### src/rtl/mac_sched_pkg.sv
// Shared op codes, operand widths and tag/result layouts for the MAC op scheduler.
package mac_sched_pkg;
    localparam logic [1:0] OP_NONE  = 2'b00;
    localparam logic [1:0] OP_MUL6  = 2'b01;
    localparam logic [1:0] OP_MUL12 = 2'b10;
    localparam logic [1:0] OP_ADD3  = 2'b11;

    localparam int AB_W  = 6;
    localparam int C_W   = 12;
    localparam int RES_W = 24;

    typedef struct packed {
        logic valid;
        logic id;
    } tag_t;

    typedef struct packed {
        logic             id;
        logic [RES_W-1:0] data;
    } result_t;
endpackage

### src/rtl/result_fifo.sv
// Show-ahead result FIFO with occupancy count; head reads zero while empty.
// Push/pop in the same cycle keep count unchanged; upstream credit keeps it from overflowing.
module result_fifo #(
    parameter int DEPTH = 4,
    parameter int WIDTH = 25,
    localparam int AW = (DEPTH > 1) ? $clog2(DEPTH) : 1,
    localparam int CW = $clog2(DEPTH + 1)
) (
    input  logic             clock,
    input  logic             reset_n,
    input  logic             push,
    input  logic [WIDTH-1:0] push_data,
    input  logic             pop,
    output logic [WIDTH-1:0] head,
    output logic             empty,
    output logic [CW-1:0]    count
);
    logic [WIDTH-1:0] mem [DEPTH];
    logic [AW-1:0]    wr_ptr;
    logic [AW-1:0]    rd_ptr;
    logic             full;
    logic             push_en;
    logic             pop_en;

    function automatic logic [AW-1:0] next_ptr(input logic [AW-1:0] p);
        return (p == AW'(DEPTH - 1)) ? '0 : p + AW'(1);
    endfunction

    assign empty   = (count == '0);
    assign full    = (count == CW'(DEPTH));
    assign push_en = push && !full;
    assign pop_en  = pop && !empty;
    assign head    = empty ? '0 : mem[rd_ptr];

    always_ff @(posedge clock) begin
        if (push_en) begin
            mem[wr_ptr] <= push_data;
        end
    end

    always_ff @(posedge clock or negedge reset_n) begin
        if (!reset_n) begin
            wr_ptr <= '0;
            rd_ptr <= '0;
            count  <= '0;
        end else begin
            if (push_en) begin
                wr_ptr <= next_ptr(wr_ptr);
            end
            if (pop_en) begin
                rd_ptr <= next_ptr(rd_ptr);
            end
            case ({push_en, pop_en})
                2'b10:   count <= count + CW'(1);
                2'b01:   count <= count - CW'(1);
                default: count <= count;
            endcase
        end
    end

    overflow_check: assert property (@(posedge clock) disable iff (!reset_n) !(push && full));
endmodule

### src/rtl/mac_op_scheduler.sv
// Round-robin scheduler sharing one mul/add datapath between two requesters; result 3 cycles after fire.
// Grants only while fifo entries plus in-flight ops stay below FIFO_DEPTH; res_ready stalls the FIFO head.
module mac_op_scheduler
    import mac_sched_pkg::*;
#(
    parameter int FIFO_DEPTH = 4,
    parameter int DP_LAT     = 2
) (
    input  logic             clock,
    input  logic             reset_n,
    input  logic             req0_valid,
    output logic             req0_ready,
    input  logic [1:0]       req0_op,
    input  logic [AB_W-1:0]  req0_a,
    input  logic [AB_W-1:0]  req0_b,
    input  logic [C_W-1:0]   req0_c,
    input  logic             req1_valid,
    output logic             req1_ready,
    input  logic [1:0]       req1_op,
    input  logic [AB_W-1:0]  req1_a,
    input  logic [AB_W-1:0]  req1_b,
    input  logic [C_W-1:0]   req1_c,
    output logic [AB_W-1:0]  dp_a,
    output logic [AB_W-1:0]  dp_b,
    output logic [C_W-1:0]   dp_c,
    output logic [1:0]       dp_control,
    input  logic [RES_W-1:0] dp_out,
    output logic             res_valid,
    input  logic             res_ready,
    output logic             res_id,
    output logic [RES_W-1:0] res_data
);
    localparam int CW = $clog2(FIFO_DEPTH + 1);
    localparam int OW = $clog2(FIFO_DEPTH + DP_LAT + 2);

    tag_t            tags [DP_LAT+1];
    logic            last_id;
    logic            credit;
    logic            gnt0;
    logic            gnt1;
    logic            fire;
    logic            gnt_id;
    logic [1:0]      sel_op;
    logic [AB_W-1:0] sel_a;
    logic [AB_W-1:0] sel_b;
    logic [C_W-1:0]  sel_c;
    logic [1:0]      op_q;
    logic [OW-1:0]   inflight;
    logic [OW-1:0]   occ;
    logic [CW-1:0]   fifo_count;
    logic            fifo_empty;
    result_t         fifo_head;
    result_t         push_data;

    // Both terms are registered, so a pop only returns its credit on the following cycle.
    always_comb begin
        inflight = '0;
        for (int i = 0; i <= DP_LAT; i++) begin
            inflight = inflight + OW'(tags[i].valid);
        end
    end

    assign occ    = OW'(fifo_count) + inflight;
    assign credit = (occ < OW'(FIFO_DEPTH));

    always_comb begin
        gnt0 = 1'b0;
        gnt1 = 1'b0;
        if (reset_n && credit) begin
            if (req0_valid && req1_valid) begin
                gnt0 = last_id;
                gnt1 = !last_id;
            end else if (req0_valid) begin
                gnt0 = 1'b1;
            end else if (req1_valid) begin
                gnt1 = 1'b1;
            end
        end
    end

    assign req0_ready = gnt0;
    assign req1_ready = gnt1;
    assign fire       = gnt0 || gnt1;
    assign gnt_id     = gnt1;

    always_comb begin
        sel_op = req0_op;
        sel_a  = req0_a;
        sel_b  = req0_b;
        sel_c  = req0_c;
        if (gnt1) begin
            sel_op = req1_op;
            sel_a  = req1_a;
            sel_b  = req1_b;
            sel_c  = req1_c;
        end
    end

    // Operands lead the op code by one cycle to line up with the datapath's operand register.
    always_ff @(posedge clock or negedge reset_n) begin
        if (!reset_n) begin
            last_id    <= 1'b1;
            dp_a       <= '0;
            dp_b       <= '0;
            dp_c       <= '0;
            op_q       <= OP_NONE;
            dp_control <= OP_NONE;
            for (int i = 0; i <= DP_LAT; i++) begin
                tags[i] <= '0;
            end
        end else begin
            if (fire) begin
                last_id <= gnt_id;
            end
            dp_a       <= fire ? sel_a : '0;
            dp_b       <= fire ? sel_b : '0;
            dp_c       <= fire ? sel_c : '0;
            op_q       <= fire ? sel_op : OP_NONE;
            dp_control <= op_q;
            tags[0]    <= tag_t'{valid: fire, id: gnt_id};
            for (int i = 1; i <= DP_LAT; i++) begin
                tags[i] <= tags[i-1];
            end
        end
    end

    assign push_data = result_t'{id: tags[DP_LAT].id, data: dp_out};

    result_fifo #(
        .DEPTH(FIFO_DEPTH),
        .WIDTH($bits(result_t))
    ) u_result_fifo (
        .clock     (clock),
        .reset_n   (reset_n),
        .push      (tags[DP_LAT].valid),
        .push_data (push_data),
        .pop       (res_valid && res_ready),
        .head      (fifo_head),
        .empty     (fifo_empty),
        .count     (fifo_count)
    );

    assign res_valid = !fifo_empty;
    assign res_id    = fifo_head.id;
    assign res_data  = fifo_head.data;
endmodule

### config.mk
export PLATFORM = ihp-sg13g2
export DESIGN_NAME = mac_op_scheduler
export DESIGN_NICKNAME = d
export VERILOG_FILES = /design/src/rtl/mac_sched_pkg.sv /design/src/rtl/result_fifo.sv /design/src/rtl/mac_op_scheduler.sv
export SDC_FILE = /design/constraint.sdc
export NUM_CORES = 1
export LEC_CHECK = 0
export BUFFER_PORTS_ARGS = -buffer_cell sg13g2_buf_2
export CORE_ASPECT_RATIO = 1.2
export CORE_MARGIN = 22
export CORE_UTILIZATION = 45
export CTS_CLUSTER_DIAMETER = 80
export DETAILED_ROUTE_END_ITERATION = 8
export GPL_ROUTABILITY_DRIVEN = 0
export PLACE_DENSITY = 0.78
export SETUP_SLACK_MARGIN = 0.02
export SLEW_MARGIN = 15
export SYNTH_ARGS = -nofsm -noshare
export SYNTH_HDL_FRONTEND = slang
export SYNTH_SLANG_ARGS = --single-unit
### constraint.sdc
create_clock -name clock -period 1.2 [get_ports clock]
set_input_delay 0.12 -clock clock [delete_from_list [all_inputs] [get_ports clock]]
set_output_delay 0.12 -clock clock [all_outputs]
set_load 0.005 [all_outputs]
# ---- Word-level counts from Yosys, hierarchy flattened
# Memories as Yosys holds them, arrays and structs flattened.
# Index checks and enable logic that the tools add are counted.
dict set report classes {
  n_addsub 7
  order_cmp 1
  n_eq_ne 5
  muxes 21
  n_reduce_logical 11
}
# operator count
set ops {}
lappend ops {{$mux 25} 1}
lappend ops {{$mux 12} 2}
lappend ops {{$mux 6} 4}
lappend ops {{$mux 1} 9}
lappend ops {{$mux 2} 4}
lappend ops {{$eq 2x2->1 const B} 3}
lappend ops {{$pmux 3 s2} 1}
lappend ops {{$logic_and 1x1->1} 5}
lappend ops {{$add 2x1->2 const B} 2}
lappend ops {{$add 2x1->3} 1}
lappend ops {{$add 3x1->3 const B} 1}
lappend ops {{$add 3x3->3} 1}
lappend ops {{$eq 3x3->1 const B} 1}
lappend ops {{$logic_not 1->1} 3}
lappend ops {{$logic_not 3->1} 1}
lappend ops {{$lt 3x3->1 const B} 1}
lappend ops {{$sub 3x1->3 const B} 1}
lappend ops {{$add 1x1->2} 1}
lappend ops {{$eq 2x1->1 const B} 1}
lappend ops {{$reduce_bool 2->1} 1}
lappend ops {{$logic_or 1x1->1} 1}
dict set report word_totals {
  reg_bits 42
  ram_bits 100
  inputBits 81
  out_inout_bits 54
  elab_cells 61
  mem_count 1
}
# memory depth width rd rd_ports_with_merged_regs wr line_no
set memory_table {}
lappend memory_table {u_result_fifo.mem 4 25 1 0 1 result_fifo.sv:18} ;# logic [WIDTH-1:0] mem [DEPTH];

# ---- Longest topological paths before layout
# Gate-level depths: netlist (run 1).
dict set report depth {
  depth_word 8
  ltp_mapped 8
  ltp_nobuf 5
}

# ---- By module
# A second synthesis (run 1) with hierarchy kept.
dict set report hier_totals {
  cells_unflattened 441
  area_unflattened_um2 11924.2
}
# module n_inst cells_per_inst area_per_inst_um2 seq_area_each_um2
set modules_own_cells {}
lappend modules_own_cells {result_fifo 1 321 9173.6 5241.8}
lappend modules_own_cells {mac_op_scheduler 1 120 2750.6 1714.6}

# ---- Least setup slack after synthesis (run 1)
# No wires, ideal clock.
dict set report synth_path {
  kind {flip-flop to flip-flop}
  startpoint {register u_result_fifo.count[1]}
  endpoint {register dp_a[3]}
  setup_time_ps 116
  arrival_ps 1039
  required_time_ps 1084
  path_slack_ps 46
  path_stages_with_launch 9
  path_buffers 3
  cell_sequence {dfrbpq_1 -> buf_16 -> and2_1 -> a221oi_1 -> nand3_1 -> a21oi_2 -> buf_8 -> buf_16 -> and2_1}
}
dict set report synth_between {
  elab_chain_cells 6
  elab_cells_between_ends 8
  classes_between {1 x add/sub; 1 x order compare; 4 x mux; 2 x reduce/logical}
}
# item line_no
set synth_rtl {}
lappend synth_rtl {{from (decl)} result_fifo.sv:16} ;# output logic [CW-1:0] count
lappend synth_rtl {{from (signal assigned)} result_fifo.sv:54} ;# 2'b10: count <= count + CW'(1);
lappend synth_rtl {{from (signal assigned)} result_fifo.sv:55} ;# 2'b01: count <= count - CW'(1);
lappend synth_rtl {{from (signal assigned)} result_fifo.sv:56} ;# default: count <= count;
lappend synth_rtl {{$add 3x3->3 (*)} mac_op_scheduler.sv:63} ;# assign occ = OW'(fifo_count) + inflight;
lappend synth_rtl {{$lt 3x3->1 (*)} mac_op_scheduler.sv:64} ;# assign credit = (occ < OW'(FIFO_DEPTH));
lappend synth_rtl {{$logic_and 1x1->1 (*)} mac_op_scheduler.sv:69} ;# if (reset_n && credit) begin
lappend synth_rtl {{$mux 1} mac_op_scheduler.sv:69}
lappend synth_rtl {{$mux 6 or $logic_or 1x1->1 (tied branches)} {mac_op_scheduler.sv:91, mac_op_scheduler.sv:83}}
lappend synth_rtl {{$mux 6 (*)} mac_op_scheduler.sv:115} ;# dp_a <= fire ? sel_a : '0;
lappend synth_rtl {{to (signal assigned)} mac_op_scheduler.sv:115}
lappend synth_rtl {{to (decl)} mac_op_scheduler.sv:23} ;# output logic [AB_W-1:0] dp_a,
# Every way passes the cells marked *; elsewhere a longest branch is shown, timed or not.
# A chain may end at the register's enable or synchronous reset.

# ---- Worst setup path in the final report (run 1)
dict set report layout_path {
  startpoint {register tags[3] (netlist bit)}
  endpoint {register tags[4] (netlist bit)}
}
dict set report layout_between {
  elab_chain_cells 6
}
# item line_no
set layout_rtl {}
lappend layout_rtl {{from (decl)} mac_op_scheduler.sv:36} ;# tag_t tags [DP_LAT+1];
lappend layout_rtl {{from (signal, indexed assignment)} mac_op_scheduler.sv:122} ;# tags[i] <= tags[i-1];
lappend layout_rtl {{$add 1x1->2} mac_op_scheduler.sv:59} ;# inflight = inflight + OW'(tags[i].valid);
lappend layout_rtl {{$add 2x1->3} mac_op_scheduler.sv:59}
lappend layout_rtl {{$add 3x3->3} mac_op_scheduler.sv:63}
lappend layout_rtl {{$lt 3x3->1} mac_op_scheduler.sv:64}
lappend layout_rtl {{$logic_and 1x1->1} mac_op_scheduler.sv:69}
lappend layout_rtl {{$mux 1} mac_op_scheduler.sv:69}
# No other way between the ends.

==> impl_results.md, run 1 <==
- Outcome: finished with violations
- Violated checks: max-fanout violations, negative setup slack
- Metal2 wire length: roughly 12 mm
- Final Cycle Share: 129%
- # setup viols final: 56
- Placed insts: 696
- Routed length per instance: 28.6 microns
- Unique masters post-synth: 27
- Pwr dens: 1350 mW/mm^2
- Ports: 135
- Synth Flop Type: dfrbpq_1
- Nets: 882
- Synth Instances: 436
- Critical path type: register to register
- Gr usage total: 7.40%
- # H-tree levels: 5
- # Taps: 0
- Detailed Route WL: 23.3 mm
- Max FO, Critical Path: 4
- Worst skew pair latency: 370 ps
- Total gr overflow: 0
- Initial antenna violation count: 0
- Setup ws final: -344 ps
- Vias per inst: approximately 5.4
- DRC violations left: 0
- Final ANT Viol Nets: 0
- Worst-margin pin slew: 243 ps
- Clock Skews: 3.47 ps
- Synthesis Warnings: 1
- Most used cell along the critical path: buf_1
- Cell family with most CP delay: buffers and inverters
- I/O Buffers: 134
- CTS root buffer: buf_8
- DR WL Metal3: 10.5 mm
- Initial Util: between 40% and 50%
- Min Tclk post-route: 1540 ps
- Initial DRC Count: around 150
- Endpoint class of the critical path: register
- Pre-antenna DRT Iters: 4
- FP Rows: 46
- Fmax: 0.648 GHz
- Unrepaired setup endpoints after global routing: true
- Vias in the first global route: 4,795
- Pre-CTS setup slack: -99.2 ps
- Max-cap viol count: 0
- Total Neg Setup Slack: -6660 ps
- Seq cells post-synth: between 100 and 150
- Largest net degree at the start of global routing: 17
- Die W: 191 microns
- Slew Limit Fails: 0
- Synth Area per Inst: around 27 sq um
- Post-Synthesis Cell Area: between 0.01 and 0.015 sq mm
- Crit path required time: 1450 ps
- Area of the core: approximately 0.026 sq mm
- Worst vdd ir: 17.4 mV
- HP Class: input pin to register
- Final Hold Viols: 0
- CP Launch Type: register
- P_leak: 729 nW
- Final non-filler cell total: 813
- CTS Buf Count: 49
- Diodes inserted: 0
- Sequential-to-total area share from yosys stat: ~60%
- Worst path cell trace: or2_1 -> a221oi_1 -> nand3_1 -> buf_2 -> a21oi_2 -> nor2b_2 -> buf_1 -> buf_1 -> buf_1 -> buf_1 -> buf_1 -> buf_1 -> buf_1
- Max-fanout violation count: 1
- Via Count: around 4,400
- CTS tree: built
- Rel. slew slack: between 90% and 100%
- Clock transition at path regs: 30 ps
- Global-route wire length before repair: roughly 35 mm
- Layout cell share with drive strength beyond 1: a little under a third
- Die Y: roughly 220 microns
- Worst hold slack: 19.6 ps
- Critical Path AT: 1790 ps
- Detailed Place HPWL: 16.7 mm
- Worst path bufs/invs: 8
- Design Power: ~22 mW
- Crit path largest cell delay: between 150 and 200 ps
- Largest buffer count on any clock path: 3
- Area Overhead vs Synth: 41.5%
- Die area: approximately 0.042 sq mm
- Routed length on Metal4: ~290 microns
- Crit-path slowest cell: dfrbpq_2
- FILL cells: approximately 1,100
- Clock sinks: approximately 140
cells in the mapped netlist (all sizes together), types with 2 or more instances:
cell type	number	area, sq um
dfrbpq	142	6960
mux2	127	2300
and2	31	283
buf	31	425
nor2b	27	245
mux4	25	953
a21oi	7	68.9
inv	7	38.1
nand2	5	36.3
xnor2	5	72.6
nand3	4	36.3
nor2	4	29.0
nor3	4	36.3
o21ai	4	36.3
a221oi	3	43.5
a21o	2	25.4
a22oi	2	21.7
nand4	2	21.8
cells by family (layout without fill, tap and decap cells):
| group | after synthesis | in the layout | synth area share, % |
|---|---|---|---|
| mux | 152 | 152 | 27.9 |
| flops | 142 | 142 | 59.6 |
| compound gates | 18 | 18 | 1.68 |
| xor+xnor | 5 | 5 | 0.622 |
| buf+inv | 38 | 316 | 3.96 |
| other cells | 1 | 100 | 0.0622 |
| simple gates | 80 | 80 | 6.17 |
registers in the layout, summed over array words and instances (netlist names):
register,flops
u_result_fifo.count,3
tags,5
push_data,1
dp_b,6
dp_a,6
u_result_fifo.mem,100
dp_control,2
last_id,1
u_result_fifo.wr_ptr,2
op_q,2
dp_c,12
u_result_fifo.rd_ptr,2
power breakdown:
part,internal [mW],total [mW],switching [mW]
Clock,3.98,5.68,1.70
Sequential,9.23,10.0,0.801
Combinational,4.36,6.51,2.16
Total,17.6,22.2,4.66
metal layers:
metal / global-route usage, % / part of all wire (%) / up-vias
Metal2: 18.5 / 54 / 1970
Metal5: 0 / 0 / -
Metal1: - / - / 2342
Metal4: 0.0854 / 1.2 / 0
Metal3: 11.8 / 45 / 50
final cells by class:
type	count	area, sq um	share of cell area (%)
clock buffers	49	1500	9.11
clock inverters	14	76.2	0.461
inverters	7	50.8	0.308
multi-input cells	255	4290	26.0
flip-flops and latches	142	6970	42.2
tie cells	100	726	4.39
repair buffers	246	2900	17.6
worst paths after layout:
check	startpoint	to	slack [ps]	depth (start not counted)
max	tags[3]	tags[4]	-340	13
min	req1_valid	last_id	20	3
max reg2reg	tags[3]	tags[4]	-340	13
min reg2reg	op_q[0]	dp_control[0]	190	0
max in group asynchronous	reset_n	u_result_fifo.count[1]	740	3
min in group asynchronous	reset_n	dp_c[0]	150	2
worst reg2reg max path, stage by stage, from the launching register on:
cell and delay (ps):
dfrbpq_2 190, or2_1 120, a221oi_1 180, nand3_1 120, buf_2 120, a21oi_2 90, nor2b_2 120, buf_1 70
buf_1 80, buf_1 80, buf_1 70, buf_1 60, buf_1 70, buf_1 70
cells in the final DEF, fill, tap and decap left out, drive strengths merged:
master	Yosys	routed
a21o	2	2
nand4	2	2
tiehi	1	100
nor2b	27	27
or2	1	1
inv	7	21
a22oi	2	2
xnor2	5	5
a221oi	3	3
dfrbpq	142	142
mux4	25	25
and2	31	31
a21oi	7	7
nand2	5	5
dlygate4sd3	0	26
nor3	4	4
mux2	127	127
nand3	4	4
buf	31	269
nor2	4	4
nand2b	1	1
and4	1	1
o21ai	4	4
timing repair:
action                                  4_1_cts  5_1_grt
setup buffers                                20       14
gates resized for setup                      47       17
cloned                                        0        0
endpoints found under the hold margin        96        1
pin swaps                                     6        7
hold buffers                                 24        2
endpoints found under the setup margin       50      106
metrics by stage:
| stage | instance area, sq um | utilization, % |
|---|---|---|
| 2_1_floorplan | 12400 | - |
| 3_3_place_gp | 13800 | 54.2 |
| 3_5_place_dp | 13800 | 54.2 |
| 4_1_cts | 16300 | 63.8 |
| 5_1_grt | 16500 | 64.7 |
| 6_report | 16500 | 64.7 |
Power figures use the tool's default switching activity.
==> inputs of run 2 (changes only) <==
--- a/config.mk
+++ b/config.mk
@@ -7,12 +7,13 @@
 export LEC_CHECK = 0
 export BUFFER_PORTS_ARGS = -buffer_cell sg13g2_buf_2
 export CORE_ASPECT_RATIO = 1.2
-export CORE_MARGIN = 22
-export CORE_UTILIZATION = 45
+export CORE_MARGIN = 24
+export CORE_UTILIZATION = 50
 export CTS_CLUSTER_DIAMETER = 80
 export DETAILED_ROUTE_END_ITERATION = 8
 export GPL_ROUTABILITY_DRIVEN = 0
-export PLACE_DENSITY = 0.78
+export GPL_TIMING_DRIVEN = 0
+export PLACE_DENSITY = 0.84
 export SETUP_SLACK_MARGIN = 0.02
 export SLEW_MARGIN = 15
 export SYNTH_ARGS = -nofsm -noshare
==> run 2 against run 1 <==
The flow still finishes with violations (max-fanout violations, negative setup slack); register-to-register slack improved by 50 ps; sequential share of layout area shrank 3.5 points; critical path depth is 5 lower; first-iteration DRC count rose by 130%; setup slack better by 17 ps; non-clock buffer count is 40 higher; final area is 8.9% higher; clock power increased by 2%; total power is 9.5% higher; sequential power about the same; sequential cell count is the same; largest cell class unchanged; largest power group unchanged; highest routed layer is now Metal5.
==> impl_results.md, run 2 (synthesis results as in run 1) <==
- Outcome: finished with violations (unchanged)
- Violated checks: max-fanout violations, negative setup slack (unchanged)
- CTS tree: built (unchanged)
- Total Neg Setup Slack: -31,680 ps (was -6660 ps)
- FP Rows: 43 (was 46)
- Pwr dens: 1350 mW/mm^2 (about the same)
- Ports: 135 (unchanged)
- Total gr overflow: 0 (unchanged)
- Pre-antenna DRT Iters: 4 (unchanged)
- CTS Buf Count: 49 (unchanged)
- Max-fanout violation count: 1 (unchanged)
- Endpoint class of the critical path: primary output (was register)
- Die area: 0.0404 sq mm (was 0.0421 sq mm)
- Pre-CTS setup slack: -945 ps (was -99.2 ps)
- Die W: 187 microns (was 191 microns)
- Most common cell after layout, fill and taps aside: buf_2 (unchanged)
- Most frequent cells in the layout: 154 x buf_2, 136 x dfrbpq_1, 127 x mux2_1 (was 141 x buf_2, 135 x dfrbpq_1, 127 x mux2_1)
- Global-route wire length before repair: 42.0 mm (was 35.0 mm)
- Reg with most FFs: u_result_fifo.mem (unchanged)
- Launch point of the critical path: u_result_fifo.count[0] (was tags[3])
- CTS root buffer: buf_8 (unchanged)
- Final Hold Viols: 0 (unchanged)
- Max-cap viol count: 0 (unchanged)
- Final Core Density: 79.5% (was 64.7%)
- # H-tree levels: 5 (unchanged)
- Worst-margin pin slew: 240 ps (was 243 ps)
- Detailed Place HPWL: 17.7 mm (was 16.7 mm)
- Clock power frac: 23.9% (was 25.6%)
- Initial DRC Count: 331 (was 145)
- Min Tclk post-route: 1530 ps (was 1540 ps)
- Worst reg-to-reg path cell count: 13 (unchanged)
- Via Count: 5,134 (was 4,362)
- Die Y: 215 microns (was 220 microns)
- Vias per inst: 6.02 (was 5.37)
- Crit path required time: 1080 ps (was 1450 ps)
- Diodes inserted: 0 (unchanged)
- I/O Buffers: 133 (was 134)
- Initial Util: 51.6% (was 45.7%)
- Area Overhead vs Synth: 54.1% (was 41.5%)
- Clock transition at path regs: 30 ps (about the same)
- Worst skew pair latency: 370 ps (about the same)
- Comb pwr share: 34.6% (was 29.3%)
- Dpl cell area: 0.0138 sq mm (about the same)
- Internal power: 18.8 mW (was 17.6 mW)
- Layout cell share with drive strength beyond 1: 34.6% (was 30.3%)
- Biggest regs: u_result_fifo.mem x100, dp_c x12 (unchanged)
- P_sw: 5.55 mW (was 4.66 mW)
- Switching Fraction: 22.8% (was 20.9%)
- Largest register FFs: 100 (unchanged)
- Sequential group share of total power: 41.5% (was 45.1%)
- Largest buffer count on any clock path: 3 (unchanged)
- # Taps: 0 (unchanged)
- Setup crit end: req1_ready (was tags[4])
- Vias in the first global route: 5,346 (was 4,795)
- Unrepaired setup endpoints after global routing: true (unchanged)
- Rel. slew slack: 90.4% (was 90.3%)
- P_leak: 518 nW (was 729 nW)
- Nets: 922 (was 882)
- Initial antenna violation count: 0 (unchanged)
- Critical Path AT: 1410 ps (was 1790 ps)
- # setup viols final: 158 (was 56)
- Slew Limit Fails: 0 (unchanged)
- Final ANT Viol Nets: 0 (unchanged)
- Setup ws final: -328 ps (was -344 ps)
- CP Launch Type: register (unchanged)
- Clock Skews: 7.26 ps (was 3.47 ps)
- Cell area after layout: 0.0180 sq mm (was 0.0165 sq mm)
- R2R Setup Slk: -290 ps (was -340 ps)
- Clock sinks: 142 (unchanged)
- Fmax: 0.655 GHz (was 0.648 GHz)
- Worst hold slack: 19.4 ps (was 19.6 ps)
- Area of the core: 0.0226 sq mm (was 0.0255 sq mm)
- Worst reg2reg endpoint: u_result_fifo.mem[1][22] (was tags[4])
- Worst vdd ir: 26.0 mV (was 17.4 mV)
- HP Class: input pin to register (unchanged)
- Final Cycle Share: 127% (was 129%)
- Detailed Route WL: 30.9 mm (was 23.3 mm)
- Routed length per instance: 36.2 microns (was 28.6 microns)
- R2R Path Start: u_result_fifo.count[1] (was tags[3])
- Largest net degree at the start of global routing: 17 (unchanged)
- DRC violations left: 0 (unchanged)
- Gr usage total: 9.33% (was 7.40%)
- Critical path type: register to primary output (was register to register)
- Max FO, Critical Path: 3 (was 4)
==> run 2: worst min path at each step <==
stage / startpoint / end / slack, ps / cells after the start
finish: req1_a[4] / dp_a[4] / 20 / 3
CTS: req1_a[2] / dp_a[2] / 0.1 / 3
floorplan: op_q[0] / dp_control[0] / 180 / 0
global route: req1_c[4] / dp_c[4] / -0.06 / 3
global placement: op_q[1] / dp_control[1] / 180 / 0
detailed placement: op_q[0] / dp_control[0] / 180 / 0
==> run 2: worst max-delay path: stages (launching register included) <==
cell,delay (ps)
dfrbpq_2,190
buf_16,80
and2_2,90
a221oi_1,160
nand3_1,130
buf_1,100
a21oi_2,80
nor2b_2,120
buf_2,90
==> run 2: cell type report <==
| class | count | area (sq um) |
|---|---|---|
| sequential | 142 | 6970 |
| fill | 686 | 4640 |
| multi-input combinational | 255 | 4310 |
| timing repair buffer | 259 | 3650 |
| clock buffer | 49 | 1500 |
| tie | 100 | 726 |
| buffer | 27 | 708 |
| clock inverter | 14 | 76.2 |
| inverter | 7 | 39.9 |
==> run 2: through the flow <==
stage	cells	power, mW
after CTS	833	23.3
after global routing	853	25.2
after detailed placement	700	15.6
after global placement	668	15.2
after floorplan	535	13.7
final	853	24.3
==> run 2: repair_timing <==
action / CTS / global route
hold buffers: 33 / 2
resized for setup: 169 / 43
gates cloned: 0 / 0
endpoints found under the setup margin: 147 / 152
pin swaps: 10 / 4
setup buffers: 40 / 22
hold endpoints to repair: 102 / 2
==> run 2: power by group through the flow <==
stage | Clock [mW] | Combinational [mW] | Sequential [mW]
floorplan | 0 | 3.97 | 9.70
global placement | 0 | 5.38 | 9.83
detailed placement | 0 | 5.67 | 9.97
CTS | 5.71 | 7.60 | 9.95
global route | 6.06 | 8.87 | 10.2
finish | 5.81 | 8.43 | 10.1
==> run 2: per-layer routing <==
metal	part of all wire (%)	track usage, %	wire length [microns]	vias up
Metal4	5.3	0.179	1650	2
Metal5	0.0065	0	2	-
Metal1	-	-	-	2432
Metal2	55	25.3	17100	2502
Metal3	39	13.4	12100	198
==> inputs of run 3 (changes only) <==
--- a/config.mk
+++ b/config.mk
@@ -6,6 +6,7 @@
 export NUM_CORES = 1
 export LEC_CHECK = 0
 export BUFFER_PORTS_ARGS = -buffer_cell sg13g2_buf_2
+export CAP_MARGIN = 5
 export CORE_ASPECT_RATIO = 1.2
 export CORE_MARGIN = 24
 export CORE_UTILIZATION = 50
@@ -18,4 +19,5 @@
 export SLEW_MARGIN = 15
 export SYNTH_ARGS = -nofsm -noshare
 export SYNTH_HDL_FRONTEND = slang
+export SYNTH_HIERARCHICAL = 1
 export SYNTH_SLANG_ARGS = --single-unit
==> run 3 against run 2 <==
The run still ends with max-fanout violations, negative setup slack unresolved; final area rose by 3.4%; wire length rose by 3.6%; via count rose by 0.64%; hold slack barely moved; non-clock buffer count rose by 3; total power rose by 4.4%; final cell count rose by 0.94%; die area rose by 1.6%.
==> impl_results.md, run 3 <==
- Outcome: finished with violations (unchanged)
- Violated checks: max-fanout violations, negative setup slack (unchanged)
- Max FO, Critical Path: 8 (was 3)
- Top-count cell post-synth: dfrbpq_1 (unchanged)
- Slew Limit Fails: 0 (unchanged)
- Seq cells post-synth: 142 (unchanged)
- Layout cell share with drive strength beyond 1: 37.9% (was 34.6%)
- Area of the core: 0.0234 sq mm (was 0.0226 sq mm)
- Final Hold Viols: 0 (unchanged)
- Final Core Density: 79.5% (about the same)
- Critical Path AT: 1320 ps (was 1410 ps)
- Clock sinks: 142 (unchanged)
- Cell family with most CP delay: buffers and inverters (was simple AND/OR/NAND/NOR gates)
- Vias per inst: 6.00 (was 6.02)
- Die W: 189 microns (was 187 microns)
- CTS Buf Count: 49 (unchanged)
- Worst path bufs/invs: 6 (was 3)
- Yosys top cell by area: dfrbpq_1 (unchanged)
- Sequential-to-total area share from yosys stat: 58.3% (was 59.6%)
- Detailed Place HPWL: 18.4 mm (was 17.7 mm)
- Fmax: 0.697 GHz (was 0.655 GHz)
- Min Tclk post-route: 1440 ps (was 1530 ps)
- Diodes inserted: 0 (unchanged)
- Design Power: 25.4 mW (was 24.3 mW)
- I/O Buffers: 134 (was 133)
- Global-route wire length before repair: 43.4 mm (was 42.0 mm)
- Pre-antenna DRT Iters: 5 (was 4)
- Area Overhead vs Synth: 55.9% (was 54.1%)
- Top cells by area, synth: dfrbpq_1 58%, mux2_1 19%, mux4_1 8.0% (was dfrbpq_1 60%, mux2_1 20%, mux4_1 8.2%)
- Most frequent cells in the layout: 147 x buf_2, 136 x dfrbpq_1, 122 x mux2_1 (was 154 x buf_2, 136 x dfrbpq_1, 127 x mux2_1)
- Clock transition at path regs: 30 ps (about the same)
- Total gr overflow: 0 (unchanged)
- Final Cycle Share: 120% (was 127%)
- Nets: 930 (was 922)
- Rel. slew slack: 90.1% (was 90.4%)
- Final ANT Viol Nets: 0 (unchanged)
- Crit-path slowest cell: dfrbpq_2 (unchanged)
- P_leak: 544 nW (was 518 nW)
- Initial DRC Count: 392 (was 331)
- # Taps: 0 (unchanged)
- Worst path cell trace: o21ai_1 -> buf_2 -> buf_8 -> buf_8 -> buf_8 -> inv_1 -> nand2_2 -> a21oi_2 -> buf_2 (was buf_16 -> and2_2 -> a221oi_1 -> nand3_1 -> buf_1 -> a21oi_2 -> nor2b_2 -> buf_2)
- CTS root buffer: buf_8 (unchanged)
- Ports: 135 (unchanged)
- Initial antenna violation count: 0 (unchanged)
- Vias in the first global route: 5,383 (was 5,346)
- Pre-CTS setup slack: -946 ps (was -945 ps)
- Clock Skews: 9.55 ps (was 7.26 ps)
- Synth top area share: 58.3% (was 59.6%)
- Endpoint class of the critical path: primary output (unchanged)
- # setup viols final: 156 (was 158)
- Unique masters post-synth: 33 (was 27)
- Worst skew pair latency: 370 ps (about the same)
- HP Class: input pin to register (unchanged)
- Worst-margin pin slew: 249 ps (was 240 ps)
- Max-fanout violation count: 1 (unchanged)
- Detailed Route WL: 32.0 mm (was 30.9 mm)
- Worst hold slack: 19.7 ps (was 19.4 ps)
- # H-tree levels: 5 (unchanged)
- Largest register FFs: 100 (unchanged)
- CTS tree: built (unchanged)
- Critical path type: register to primary output (unchanged)
- Reg with most FFs: u_result_fifo/mem (was u_result_fifo.mem)
- Die area: 0.0410 sq mm (was 0.0404 sq mm)
- Most common cell after layout, fill and taps aside: buf_2 (unchanged)
- Synth Instances: 441 (was 436)
- Pwr dens: 1370 mW/mm^2 (was 1350 mW/mm^2)
- Biggest regs: u_result_fifo/mem x100, dp_c x12 (was u_result_fifo.mem x100, dp_c x12)
- Largest buffer count on any clock path: 3 (unchanged)
- Synth Area per Inst: 27.0 sq um (was 26.8 sq um)
- DRC violations left: 0 (unchanged)
- Routed length per instance: 37.1 microns (was 36.2 microns)
- Setup ws final: -235 ps (was -328 ps)
- Synthesis Warnings: 4 (was 1)
- Max-cap viol count: 0 (unchanged)
- FP Rows: 44 (was 43)
- Cell area after layout: 0.0186 sq mm (was 0.0180 sq mm)
- Synth cell count leaders: 142 x dfrbpq_1, 122 x mux2_1, 30 x and2_1 (was 142 x dfrbpq_1, 127 x mux2_1, 30 x and2_1)
- Dpl cell area: 0.0141 sq mm (was 0.0138 sq mm)
- Crit path required time: 1080 ps (about the same)
- Largest net degree at the start of global routing: 17 (unchanged)
- Crit path largest cell delay: 210 ps (was 190 ps)
- Gr usage total: 9.53% (was 9.33%)
- Post-Synthesis Cell Area: 0.0119 sq mm (was 0.0117 sq mm)
- Unrepaired setup endpoints after global routing: true (unchanged)
- Most used cell along the critical path: buf_8
- Die Y: 217 microns (was 215 microns)
- Via Count: 5,167 (was 5,134)
- Worst vdd ir: 24.6 mV (was 26.0 mV)
- CP Launch Type: register (unchanged)
- Synth Flop Type: dfrbpq_1 (unchanged)
- Initial Util: 51.0% (was 51.6%)
run 3: worst paths after layout:
path / start / to / slack, ps / depth (start not counted)
hold / removal: req0_c[10] / dp_c[10] / 20 / 3
min in group asynchronous: reset_n / u_result_fifo/wr_ptr[1] / 150 / 2
max in group asynchronous: reset_n / dp_b[2] / 450 / 4
setup reg to reg: u_result_fifo/count[1] / u_result_fifo/mem[2][19] / -190 / 13
setup / recovery: last_id / req1_ready / -240 / 9
hold reg to reg: op_q[1] / dp_control[1] / 200 / 0
run 3: area by class of cell:
class / count / area, sq um
clock buffer: 49 / 1500
inverter: 7 / 50.8
buffer: 25 / 729
timing repair buffer: 264 / 4100
fill: 715 / 4800
sequential: 142 / 6970
multi-input combinational: 260 / 4450
clock inverter: 14 / 76.2
tie: 100 / 726
run 3: report_power, final:
group	switching, mW	internal [mW]	total [mW]
registers	0.853	9.26	10.1
clock network	1.81	3.98	5.80
logic	3.18	6.31	9.49
total	5.85	19.5	25.4
run 3: kinds of logic (layout without fill, tap and decap cells):
| kind of cell | after synthesis | count (layout) | share of synthesized area, % |
|---|---|---|---|
| simple gates | 85 | 85 | 6.59 |
| mux | 152 | 152 | 27.4 |
| flops | 142 | 142 | 58.3 |
| xor+xnor | 4 | 4 | 0.487 |
| compound gates | 19 | 19 | 1.75 |
| other cells | 1 | 100 | 0.0609 |
| buf+inv | 38 | 359 | 5.39 |
run 3: routing by layer:
layer   track usage [%]  vias up  routed length (microns)
Metal1                -     2450                        -
Metal2             25.1     2524                    17800
Metal3             13.7      191                    12700
Metal4            0.655        2                     1460
Metal5                0        -                        5
run 3: worst min-delay path, stage by stage:
cell    delay [ps]
buf_2           60
mux2_1         110
and2_1          70
run 3: metrics by stage:
step	instances	TNS, ps
global route	861	-28870
floorplan	540	0
global placement	674	-2150
detailed placement	707	-53270
CTS	845	-13460
finish	861	-18870
run 3: what timing repair did:
item	CTS	global route
setup buffers	57	34
pin swaps	18	13
hold buffers	27	3
endpoints found under the setup margin	160	160
gates resized for setup	156	74
endpoints found under the hold margin	99	2
